--- src/rtl/mem_port_arbiter.sv ---
// Two-port arbiter for the shared memory port: round-robin on ties, one transaction
// in flight, registered memory-side fields, and a timeout abort when memory never responds.
module mem_port_arbiter #(
    parameter int ADDR_W  = 32,
    parameter int DATA_W  = 32,
    parameter int TIMEOUT = 16
) (
    input  logic              clk,
    input  logic              rst,
    input  logic              req0,
    input  logic              we0,
    input  logic [ADDR_W-1:0] addr0,
    input  logic [DATA_W-1:0] wdata0,
    output logic              gnt0,
    output logic              done0,
    output logic              err0,
    output logic [DATA_W-1:0] rdata0,
    input  logic              req1,
    input  logic              we1,
    input  logic [ADDR_W-1:0] addr1,
    input  logic [DATA_W-1:0] wdata1,
    output logic              gnt1,
    output logic              done1,
    output logic              err1,
    output logic [DATA_W-1:0] rdata1,
    output logic              mem_req,
    output logic              mem_we,
    output logic [ADDR_W-1:0] mem_addr,
    output logic [DATA_W-1:0] mem_wdata,
    input  logic              mem_ready,
    input  logic [DATA_W-1:0] mem_rdata,
    output logic [1:0]        dbg_state_o
);

    localparam int CNT_W = $clog2(TIMEOUT);
    localparam logic [CNT_W-1:0] CNT_LAST = CNT_W'(TIMEOUT - 1);

    typedef enum logic [1:0] {
        IDLE  = 2'd0,
        BUSY0 = 2'd1,
        BUSY1 = 2'd2
    } state_e;

    state_e            state_q;
    logic              last_q;
    logic [CNT_W-1:0]  cnt_q;
    logic              gnt0_q, gnt1_q, done0_q, done1_q, err0_q, err1_q;
    logic [DATA_W-1:0] rdata0_q, rdata1_q;
    logic              mem_req_q, mem_we_q;
    logic [ADDR_W-1:0] mem_addr_q;
    logic [DATA_W-1:0] mem_wdata_q;

    logic tie_d;
    logic pick1_d;

    // On a tie the port that was not served last wins; last_q=1 means port 1.
    assign tie_d   = req0 & req1;
    assign pick1_d = req1 & (~req0 | ~last_q);

    always_ff @(posedge clk or negedge rst) begin
        if (!rst) begin
            state_q     <= IDLE;
            last_q      <= 1'b1;
            cnt_q       <= '0;
            gnt0_q      <= 1'b0;
            gnt1_q      <= 1'b0;
            done0_q     <= 1'b0;
            done1_q     <= 1'b0;
            err0_q      <= 1'b0;
            err1_q      <= 1'b0;
            rdata0_q    <= '0;
            rdata1_q    <= '0;
            mem_req_q   <= 1'b0;
            mem_we_q    <= 1'b0;
            mem_addr_q  <= '0;
            mem_wdata_q <= '0;
        end else begin
            gnt0_q  <= 1'b0;
            gnt1_q  <= 1'b0;
            done0_q <= 1'b0;
            done1_q <= 1'b0;
            err0_q  <= 1'b0;
            err1_q  <= 1'b0;
            case (state_q)
                IDLE: begin
                    if (req0 | req1) begin
                        state_q     <= pick1_d ? BUSY1 : BUSY0;
                        if (tie_d) last_q <= pick1_d;
                        gnt0_q      <= ~pick1_d;
                        gnt1_q      <= pick1_d;
                        cnt_q       <= '0;
                        mem_req_q   <= 1'b1;
                        mem_we_q    <= pick1_d ? we1 : we0;
                        mem_addr_q  <= pick1_d ? addr1 : addr0;
                        mem_wdata_q <= pick1_d ? wdata1 : wdata0;
                    end
                end
                BUSY0, BUSY1: begin
                    // Completion takes priority over the timeout in the same cycle.
                    if (mem_ready) begin
                        state_q   <= IDLE;
                        mem_req_q <= 1'b0;
                        cnt_q     <= '0;
                        if (state_q == BUSY1) begin
                            done1_q <= 1'b1;
                            if (!mem_we_q) rdata1_q <= mem_rdata;
                        end else begin
                            done0_q <= 1'b1;
                            if (!mem_we_q) rdata0_q <= mem_rdata;
                        end
                    end else if (cnt_q == CNT_LAST) begin
                        state_q   <= IDLE;
                        mem_req_q <= 1'b0;
                        cnt_q     <= '0;
                        if (state_q == BUSY1) begin
                            done1_q <= 1'b1;
                            err1_q  <= 1'b1;
                        end else begin
                            done0_q <= 1'b1;
                            err0_q  <= 1'b1;
                        end
                    end else begin
                        cnt_q <= cnt_q + 1'b1;
                    end
                end
                default: state_q <= IDLE;
            endcase
        end
    end

    assign gnt0        = gnt0_q;
    assign gnt1        = gnt1_q;
    assign done0       = done0_q;
    assign done1       = done1_q;
    assign err0        = err0_q;
    assign err1        = err1_q;
    assign rdata0      = rdata0_q;
    assign rdata1      = rdata1_q;
    assign mem_req     = mem_req_q;
    assign mem_we      = mem_we_q;
    assign mem_addr    = mem_addr_q;
    assign mem_wdata   = mem_wdata_q;
    assign dbg_state_o = state_q;

endmodule

--- config.mk ---
export PLATFORM = asap7
export DESIGN_NAME = mem_port_arbiter
export DESIGN_NICKNAME = d
export VERILOG_FILES = /design/src/rtl/mem_port_arbiter.sv
export SDC_FILE = /design/constraint.sdc
export NUM_CORES = 1
export LEC_CHECK = 0
export BUFFER_PORTS_ARGS = -buffer_cell BUFx2_ASAP7_75t_R
export CAP_MARGIN = 0
export CORE_UTILIZATION = 56
export CORNER = BC
export DETAILED_ROUTE_END_ITERATION = 10
export PLACE_DENSITY_LB_ADDON = 0.12
export SKIP_LAST_GASP = 1
export SLEW_MARGIN = 20
export SYNTH_ARGS = -nofsm -noshare
export SYNTH_HDL_FRONTEND = slang
export SYNTH_SLANG_ARGS = --single-unit
--- constraint.sdc ---
# times in ps, capacitances in fF
create_clock -name clk -period 315 [get_ports clk]
set_clock_uncertainty 10 [all_clocks]
set_input_delay 63 -clock clk [delete_from_list [all_inputs] [get_ports clk]]
set_output_delay 63 -clock clk [all_outputs]
set_load 10 [all_outputs]
Word-level counts from Yosys, hierarchy flattened
Index checks and enable logic that the tools add are counted.

cells by class
  reductions and logical operators = 10
  bitwise gates (word level) = 9
  equality and inequality tests = 5
  add/sub/neg operators = 1
  divide/modulo/power cells = 0
  shift operators = 0
  order comparisons = 0
  multiplexer cells = 32
  multiply operators = 0

operators by type and width
  kind                 count
  $mux 32              2
  $mux 1               20
  $mux 4               3
  $mux 2               4
  $pmux 4 s2           1
  $reduce_and 4->1     2
  $reduce_and 2->1     3
  $reduce_and 3->1     2
  $not 1->1            5
  $add 4x1->4 const B  1
  $eq 4x4->1 const B   1
  $pmux 2 s2           1
  $ne 3x3->1 const B   1
  $and 1x1->1          2
  $eq 2x1->1 const B   1
  $eq 2x2->1 const B   1
  $logic_not 2->1      1
  $ne 2x2->1 const B   1
  $or 1x1->1           2
  $pmux 1 s2           1
  $reduce_bool 2->1    1
  $reduce_or 2->1      1

word-level totals
  bits in registers = 143
  input bits = 167
  memory bits (read-only) = 0
  output and inout port bits = 138
  memories = 0
  word-level logic and storage cells = 72
  memory bits (writable) = 0
  latch bits = 0

Longest topological paths before layout
Gate-level depths: netlist of run 1.

  depth in word-level cells = 6
  depth in mapped cells = 7

Least setup slack after synthesis of run 1
OpenSTA, ideal clock, no wires.

  kind = input-to-reg
  start = input port req0
  end = register mem_addr_q[23], in the netlist mem_addr[23]
  setup time = 14.8 ps
  data arrival time = 169.9 ps
  buffers on the path = 2
  stages on the path = 6
  data required time = 290.2 ps
  path slack = 120.4 ps
  cell sequence = INVx2 -> OAI21x1 -> BUFx4f -> BUFx2 -> AO211x2 -> OA21x2

between the ends
  longest elaborated chain between the ends = 4
  elaborated cells between the ends (all ways) = 6

RTL lines
  element                 RTL line  source
  start: declaration      10        input logic req0,
  $not 1->1               58        assign pick1_d = req1 & (~req0 | ~last_q);
  $or 1x1->1              58
  $and 1x1->1             58
  $mux 32                 94        mem_addr_q <= pick1_d ? addr1 : addr0;
  end signal: assignment  94
  end: declaration        50        logic [ADDR_W-1:0] mem_addr_q;

Parallel ways exist; a longest one is shown, timed or not.
A chain may end at the register's enable or synchronous reset.

Final worst setup path of run 1
  start = register state_q[0], in the netlist dbg_state_o[0]
  end = output port dbg_state_o[0]

RTL lines
  element                   RTL line  source
  start: declaration        44        state_e state_q;
  start signal: assignment  87        state_q <= pick1_d ? BUSY1 : BUSY0;
  end: declaration          32        output logic [1:0] dbg_state_o

No word-level cell between the ends.

==> flow_summary_export.csv, run 1 <==
group,metric,value,unit
final_layout,num_antenna_cells,0,
sta,fin_setup_tns,0,ps
floorplan,row_count,52,
power,netSwitchingFraction,48.6,%
sta,slew_viol_final,0,
worst_setup_path,end_kind,"output pin",
sta,hold_viol_final,0,
logic_synthesis,synth-simple-area-share,7.08,%
logic_synthesis,ys_types,30,
logic_synthesis,avgSynthCellArea,0.157,µm²
cts,clk_pin_slew_worst_paths,13,ps
final_layout,post-route-util,72.7,%
worst_setup_path,timing.rr.start,"dbg_state_o[0]",
logic_synthesis,ys_ff_latch,143,
route,wl_per_cell,2.03,µm
logic_synthesis,synth-seq-area-share,48.4,%
worst_setup_path,crit_required,242,ps
floorplan,dieHeight,16.1,µm
route,wl_m3,1180,µm
worst_setup_path,critPathLaunchType,"flop",
logic_synthesis,yosysTopAreaCell,"DFFASRHQNx1",
sta,setup_viol,0,
route,top_layer_used,"M5",
cts,clk_latency,62,ps
floorplan,start_util,56.6,%
placed_design,dpl-instance-area,139,µm²
worst_setup_path,criticalPathCategory,"flop to output pin",
status,run_status,"completed",
floorplan,die_w,16.1,µm
cts,cts_tree,"done",
worst_setup_path,critPathLaunch,"dbg_state_o[0]",
floorplan,io_pins,305,
cts,cts_resized,0,
logic_synthesis,synth_top_area_share,48.4,%
cts,clock_path_buffers,2,
hold_path,holdCritPathClass,"primary input to flop",
sta,rsz0062_at_grt,"no",
cts,cts_sinks,143,
sta,finalCritPeriodShare,79.0,%
hold_path,worstHoldStart,"mem_rdata[28]",
worst_setup_path,critPathArrivalTime,176,ps
grt,grt_pass1_wl,4000,µm
grt,grt_max_degree,67,
power,power_frac_comb,59.1,%
route,firstDrtPassIters,4,
sta,worstMarginPinSlew,162,ps
power,seqPwrFrac,27.9,%
power,switchingPower,0.00243,W
floorplan,dieArea,261,µm²
power,static-leakage-power,63.9,nW
logic_synthesis,synthAdderAreaFrac,0,%
grt,gr-total-overflow,0,
route,wl,2550,µm
route,drc_errors,0,
placed_design,gp_congestion,0.561,
final_layout,layout-drive-gt1-share,49.5,%
placed_design,portBuffers,304,
power,pwr_density_cell,34800,mW/mm²
logic_synthesis,synth_comb_area_leader,"compound AO/OA/AOI/OAI gates",
worst_setup_path,worstPathMaxFanout,9,
final_layout,fillCellCount,1060,
logic_synthesis,synthXorXnorAreaFrac,0.143,%
final_layout,area_growth,28.5,%
flow_run,cap_violations,0,
grt,grtUsageTotal,11.9,%
grt,grt_pass1_vias,7897,
power,irDropWorstVdd,0.00933,V
placed_design,dp_hpwl,1930,µm
cts,root_buffer,"BUFx4",
cts,cts_buffers,17,
power,p_int,0.00257,W
final_layout,final_area,144,µm²
logic_synthesis,postSynthCellCount,712,
worst_setup_path,critPathMaxStageDelay,68,ps
logic_synthesis,synth_area,112,µm²
worst_setup_path,crit_family,"flip-flops",
cts,htreeDepth,4,
final_layout,nets,1306,
logic_synthesis,synthTopCellsByArea,"DFFASRHQNx1 (48%), AO211x2 (14%), OA211x2 (6.8%)",
worst_setup_path,cp_num_buf_inv,2,
logic_synthesis,synth-compound-area-share,32.6,%
sta,fmax,4.02,GHz
route,drt-vias-per-instance,6.57,
route,wl_m2,832,µm
floorplan,coreArea,198,µm²
route,vias,8257,
sta,min_period,249,ps
route,first_iter_violations,187,
route,routed-wl-m4,342,µm
worst_setup_path,crit_chain,"INVx3 -> BUFx2",
sta,slew_headroom,49.3,%
logic_synthesis,ys_warn_count,1,
worst_setup_path,cp_slowest_cell,"DFFASRHQNx1",
route,detail-route-antenna-nets,0,
power,clkPwrFrac,13.0,%
[worst paths after layout]
check                      cells after the start             end  slack [ps]
setup / recovery                               2  dbg_state_o[0]          66
hold / removal                                 2      rdata0[28]           5
setup reg to reg                               5   mem_wdata[19]          66
hold reg to reg                                1        cnt_q[2]          31
max in group asynchronous                      3     mem_addr[5]         182
min in group asynchronous                      2      rdata0[11]           9
[per-layer routing]
layer	up-vias	GRT usage, %
M6	0	0
M1	3076	-
M4	193	6.06
M7	-	0
M2	4349	24.3
M5	0	5.92
M3	639	22.7
[worst register-to-register path: stages (launching register included)]
cell	delay [ps]
DFFASRHQNx1	68
NAND2x2	27
AO21x2	41
BUFx6f	37
AO211x2	35
OA21x2	16
[sequential cells by signal, summed over array words and instances (netlist names)]
name / count
cnt_q: 4
dbg_state_o: 2
done0: 1
done1: 1
err0: 1
err1: 1
gnt0: 1
gnt1: 1
last_q: 1
mem_addr: 32
mem_req: 1
mem_wdata: 32
mem_we: 1
rdata0: 32
rdata1: 32
[area by class of cell]
| cell class | instances | area [µm²] | share of cell area, % |
|---|---|---|---|
| tap | 104 | 3.03 | 2.11 |
| sequential | 143 | 54.2 | 37.7 |
| tie | 143 | 6.25 | 4.35 |
| inverter | 148 | 6.56 | 4.56 |
| multi-input combinational | 362 | 44.7 | 31.0 |
| clock buffer | 21 | 3.92 | 2.72 |
| timing repair buffer | 324 | 24.3 | 16.9 |
| clock inverter | 11 | 0.977 | 0.679 |
[stage by stage]
step	instances	hold slack [ps]	setup WS, ps	total power, W
4_1_cts	1255	3.15	63.9	0.00502
3_5_place_dp	1223	31.5	63.1	0.00437
2_1_floorplan	854	27.2	120	0.00390
5_1_grt	1256	1.79	57.9	0.00514
6_report	1256	5.03	66.2	0.00501
3_3_place_gp	1223	30.1	65.7	0.00435
[layout by cell type (no fill, tap or decap)]
cell	instances
AND2x2	1
AND3x1	3
AND4x1	2
AND4x2	2
AO211x2	65
AO21x1	64
AO21x2	1
AO32x1	1
BUFx10	16
BUFx12	1
BUFx2	306
BUFx3	13
BUFx4	1
BUFx6f	7
BUFx8	1
DFFASRHQNx1	143
INVx1	145
INVx2	1
INVx3	4
INVx4	5
INVx5	4
NAND2x1	4
NAND2x2	1
NAND3x1	1
NOR2x1	66
OA211x2	65
OA21x2	71
OAI21x1	5
OAI22x1	1
OR2x2	4
OR3x1	1
OR4x1	3
TIEHIx1	143
XNOR2x2	1
[power groups by stage]
| stage | logic [W] | clock network [W] | registers, W |
|---|---|---|---|
| 2_1_floorplan | 0.00252 | 0 | 0.00138 |
| 6_report | 0.00296 | 0.000653 | 0.00140 |
| 3_5_place_dp | 0.00296 | 0 | 0.00141 |
| 4_1_cts | 0.00296 | 0.000658 | 0.00140 |
| 3_3_place_gp | 0.00294 | 0 | 0.00140 |
| 5_1_grt | 0.00304 | 0.000680 | 0.00141 |
[kinds of logic (layout without fill, tap and decap cells)]
logic type,Yosys count,after routing
AND/OR/NAND/NOR,88,88
AO/OA/AOI/OAI,273,273
other,1,143
XOR/XNOR,1,1
buffers and inverters,206,504
flip-flops,143,143
[repair_timing]
item                                   CTS  global route
setup buffers                            0             0
endpoints found under the hold margin    0             3
hold buffers                             0             1
[cells in the mapped netlist]
cell type / count
AND2x2: 1
OAI22x1: 1
INVx4: 1
AO21x2: 1
XNOR2x2: 1
OA21x2: 71
BUFx4f: 1
OR2x2: 4
BUFx6f: 7
AO32x1: 1
NAND2x1: 4
AND3x1: 3
TIEHIx1: 1
OR4x1: 3
BUFx3: 6
AO211x2: 65
AO21x1: 64
OAI21x1: 5
BUFx12f: 9
NAND3x1: 1
NOR2x1: 66
INVx2: 1
DFFASRHQNx1: 143
INVx1: 145
AND4x1: 4
INVx3: 1
BUFx2: 35
OR3x1: 1
NAND2x2: 1
OA211x2: 65
Power figures use the tool's default switching activity.
==> inputs of run 2 (changes only) <==
--- a/config.mk
+++ b/config.mk
@@ -7,7 +7,7 @@
 export LEC_CHECK = 0
 export BUFFER_PORTS_ARGS = -buffer_cell BUFx2_ASAP7_75t_R
 export CAP_MARGIN = 0
-export CORE_UTILIZATION = 56
+export CORE_UTILIZATION = 47
 export CORNER = BC
 export DETAILED_ROUTE_END_ITERATION = 10
 export PLACE_DENSITY_LB_ADDON = 0.12
==> constraint.sdc (replaced) <==
# times in ps, capacitances in fF
create_clock -name clk -period 215 [get_ports clk]
set_clock_uncertainty 10 [all_clocks]
set_input_delay 43 -clock clk [delete_from_list [all_inputs] [get_ports clk]]
set_output_delay 43 -clock clk [all_outputs]
set_load 10 [all_outputs]
==> run 2 against run 1 <==
Die area is 17% higher. Wire length grew 10%. Critical endpoint is now dbg_state_o[1]. Core utilization down 5.0 points. Worst setup slack worse by 60 ps. Largest power group unchanged. Design area up 9.5%. Non-clock buffer count increased by 150. Sequential share of layout area fell by 3.3 points.
==> flow_summary_export.csv, run 2 (synthesis gave the netlist of run 1 again) <==
group,metric,value,unit
sta,slew_headroom,76.4,%
grt,grtUsageTotal,11.2,%
final_layout,nets,1456,
route,firstDrtPassIters,4,
cts,root_buffer,"BUFx4",
grt,grt_pass1_vias,8774,
floorplan,row_count,56,
route,first_iter_violations,181,
final_layout,final_common_cell,"BUFx2",
placed_design,pre_cts_slack,14.1,ps
grt,gr-total-overflow,0,
floorplan,die_w,17.4,µm
route,detail-route-antenna-nets,0,
worst_setup_path,cp_slowest_cell,"DFFASRHQNx1",
status,run_status,"completed",
final_layout,fillCellCount,1231,
route,wl,2810,µm
floorplan,coreArea,233,µm²
hold_path,holdCritPathClass,"primary input to flop",
cts,clk_pin_slew_worst_paths,13,ps
final_layout,area_growth,40.7,%
cts,cts_sinks,143,
cts,cts_tree,"done",
worst_setup_path,crit_chain,"BUFx3 -> INVx4 -> BUFx4f",
sta,slew_viol_final,0,
cts,clk_latency,62,ps
final_layout,mostFrequentLayoutCells,"BUFx2 (437), INVx1 (145), DFFASRHQNx1 (143), TIEHIx1 (143), OA21x2 (71)",
sta,fmax,4.79,GHz
power,static-leakage-power,71.9,nW
cts,clock_path_buffers,2,
cts,cts_buffers,17,
worst_setup_path,end_kind,"output pin",
sta,fin_ws,6.33,ps
grt,grt_max_degree,56,
power,pwr_density_cell,47600,mW/mm²
worst_setup_path,worstPathMaxFanout,6,
placed_design,dp_hpwl,2050,µm
floorplan,io_pins,305,
route,wl_per_cell,1.99,µm
placed_design,gp_congestion,0.565,
cts,htreeDepth,4,
worst_setup_path,cp_num_buf_inv,3,
floorplan,dieHeight,17.4,µm
sta,rsz0062_at_grt,"no",
route,wl_m3,1340,µm
route,drt-vias-per-instance,6.41,
route,routed-wl-m4,320,µm
grt,grt_pass1_wl,4390,µm
route,wl_m2,998,µm
sta,setup_viol,0,
flow_run,cap_violations,0,
worst_setup_path,crit_family,"buffers and inverters",
sta,finalHoldWorstSlack,3.98,ps
worst_setup_path,criticalPathCategory,"flop to output pin",
sta,finalCritPeriodShare,97.1,%
worst_setup_path,critPathMaxStageDelay,43,ps
worst_setup_path,crit_required,162,ps
sta,worstMarginPinSlew,75.6,ps
route,drc_errors,0,
floorplan,start_util,48.1,%
sta,min_period,209,ps
floorplan,dieArea,304,µm²
worst_setup_path,critPathLaunchType,"flop",
power,irDropWorstVdd,0.0206,V
worst_setup_path,critPathArrivalTime,156,ps
final_layout,num_antenna_cells,0,
sta,hold_viol_final,0,
route,vias,9064,
final_layout,layout-drive-gt1-share,55.3,%
placed_design,portBuffers,304,
## run 2: changes by cell type in the layout (fill, tap and decap cells not counted), moves of 2 or more
cell and change:
INVx3 -2, BUFx2 +131, CKINVDCx5p33 +5, BUFx6f +6, CKINVDCx6p67 +2, BUFx3 +10
## run 2: worst register-to-register path, delay by kind of cell, from the launching register on
kind | cells | stage delay [ps]
compound gates | 3 | 65
flops | 1 | 49
buf+inv | 2 | 52
simple gates | 1 | 14
## run 2: power breakdown
| part | leakage, nW | internal, W | switching (W) |
|---|---|---|---|
| sequential | 16.9 | 0.00176 | 0.000270 |
| combinational | 50.5 | 0.00158 | 0.00292 |
| clock | 4.44 | 0.000497 | 0.000473 |
## run 2: final timing paths
path / from / endpoint / slack (ps) / depth (start not counted)
max: dbg_state_o[1] / dbg_state_o[1] / 6 / 3
min: req0 / last_q / 4 / 3
max reg2reg: dbg_state_o[0] / mem_wdata[13] / 9 / 6
min reg2reg: cnt_q[2] / cnt_q[2] / 31 / 1
max in group asynchronous: rst / done1 / 129 / 5
min in group asynchronous: rst / last_q / 9 / 4
## run 2: routing by layer
layer / vias to the layer above / GRT usage [%] / share of wire (%)
M7: - / 0 / 0
M6: 0 / 0 / 0
M5: 0 / 4.05 / 5.3
M4: 187 / 3.84 / 11
M3: 665 / 22.2 / 48
M2: 4836 / 25.0 / 36
M1: 3376 / - / -
## run 2: area by class of cell
cell class                 count  area (µm²)  share of cell area (%)
clock inverter                14        2.95                    1.87
sequential                   143        54.2                    34.4
inverter                     148        6.56                    4.16
tie                          143        6.25                    3.97
timing repair buffer         474        36.2                    23.0
multi-input combinational    362        44.7                    28.3
tap                          112        3.27                    2.07
clock buffer                  18        3.44                    2.18
## run 2: through the flow
step	utilization (%)	instances	power (W)	TNS [ps]	cell area, µm²
after floorplan	-	854	0.00571	0	118
after global placement	60.7	1246	0.00646	0	141
after detailed placement	60.7	1246	0.00648	0	141
after CTS	67.7	1414	0.00752	-2.49	158
after global routing	67.7	1414	0.00769	0	158
final	67.7	1414	0.00749	0	158
## run 2: what timing repair did
item                       in CTS  in global routing
setup buffers                   2                  0
resized for setup               0                  2
setup endpoints to repair       2                  1
hold buffers                  134                  0
hold endpoints to repair      151                  0
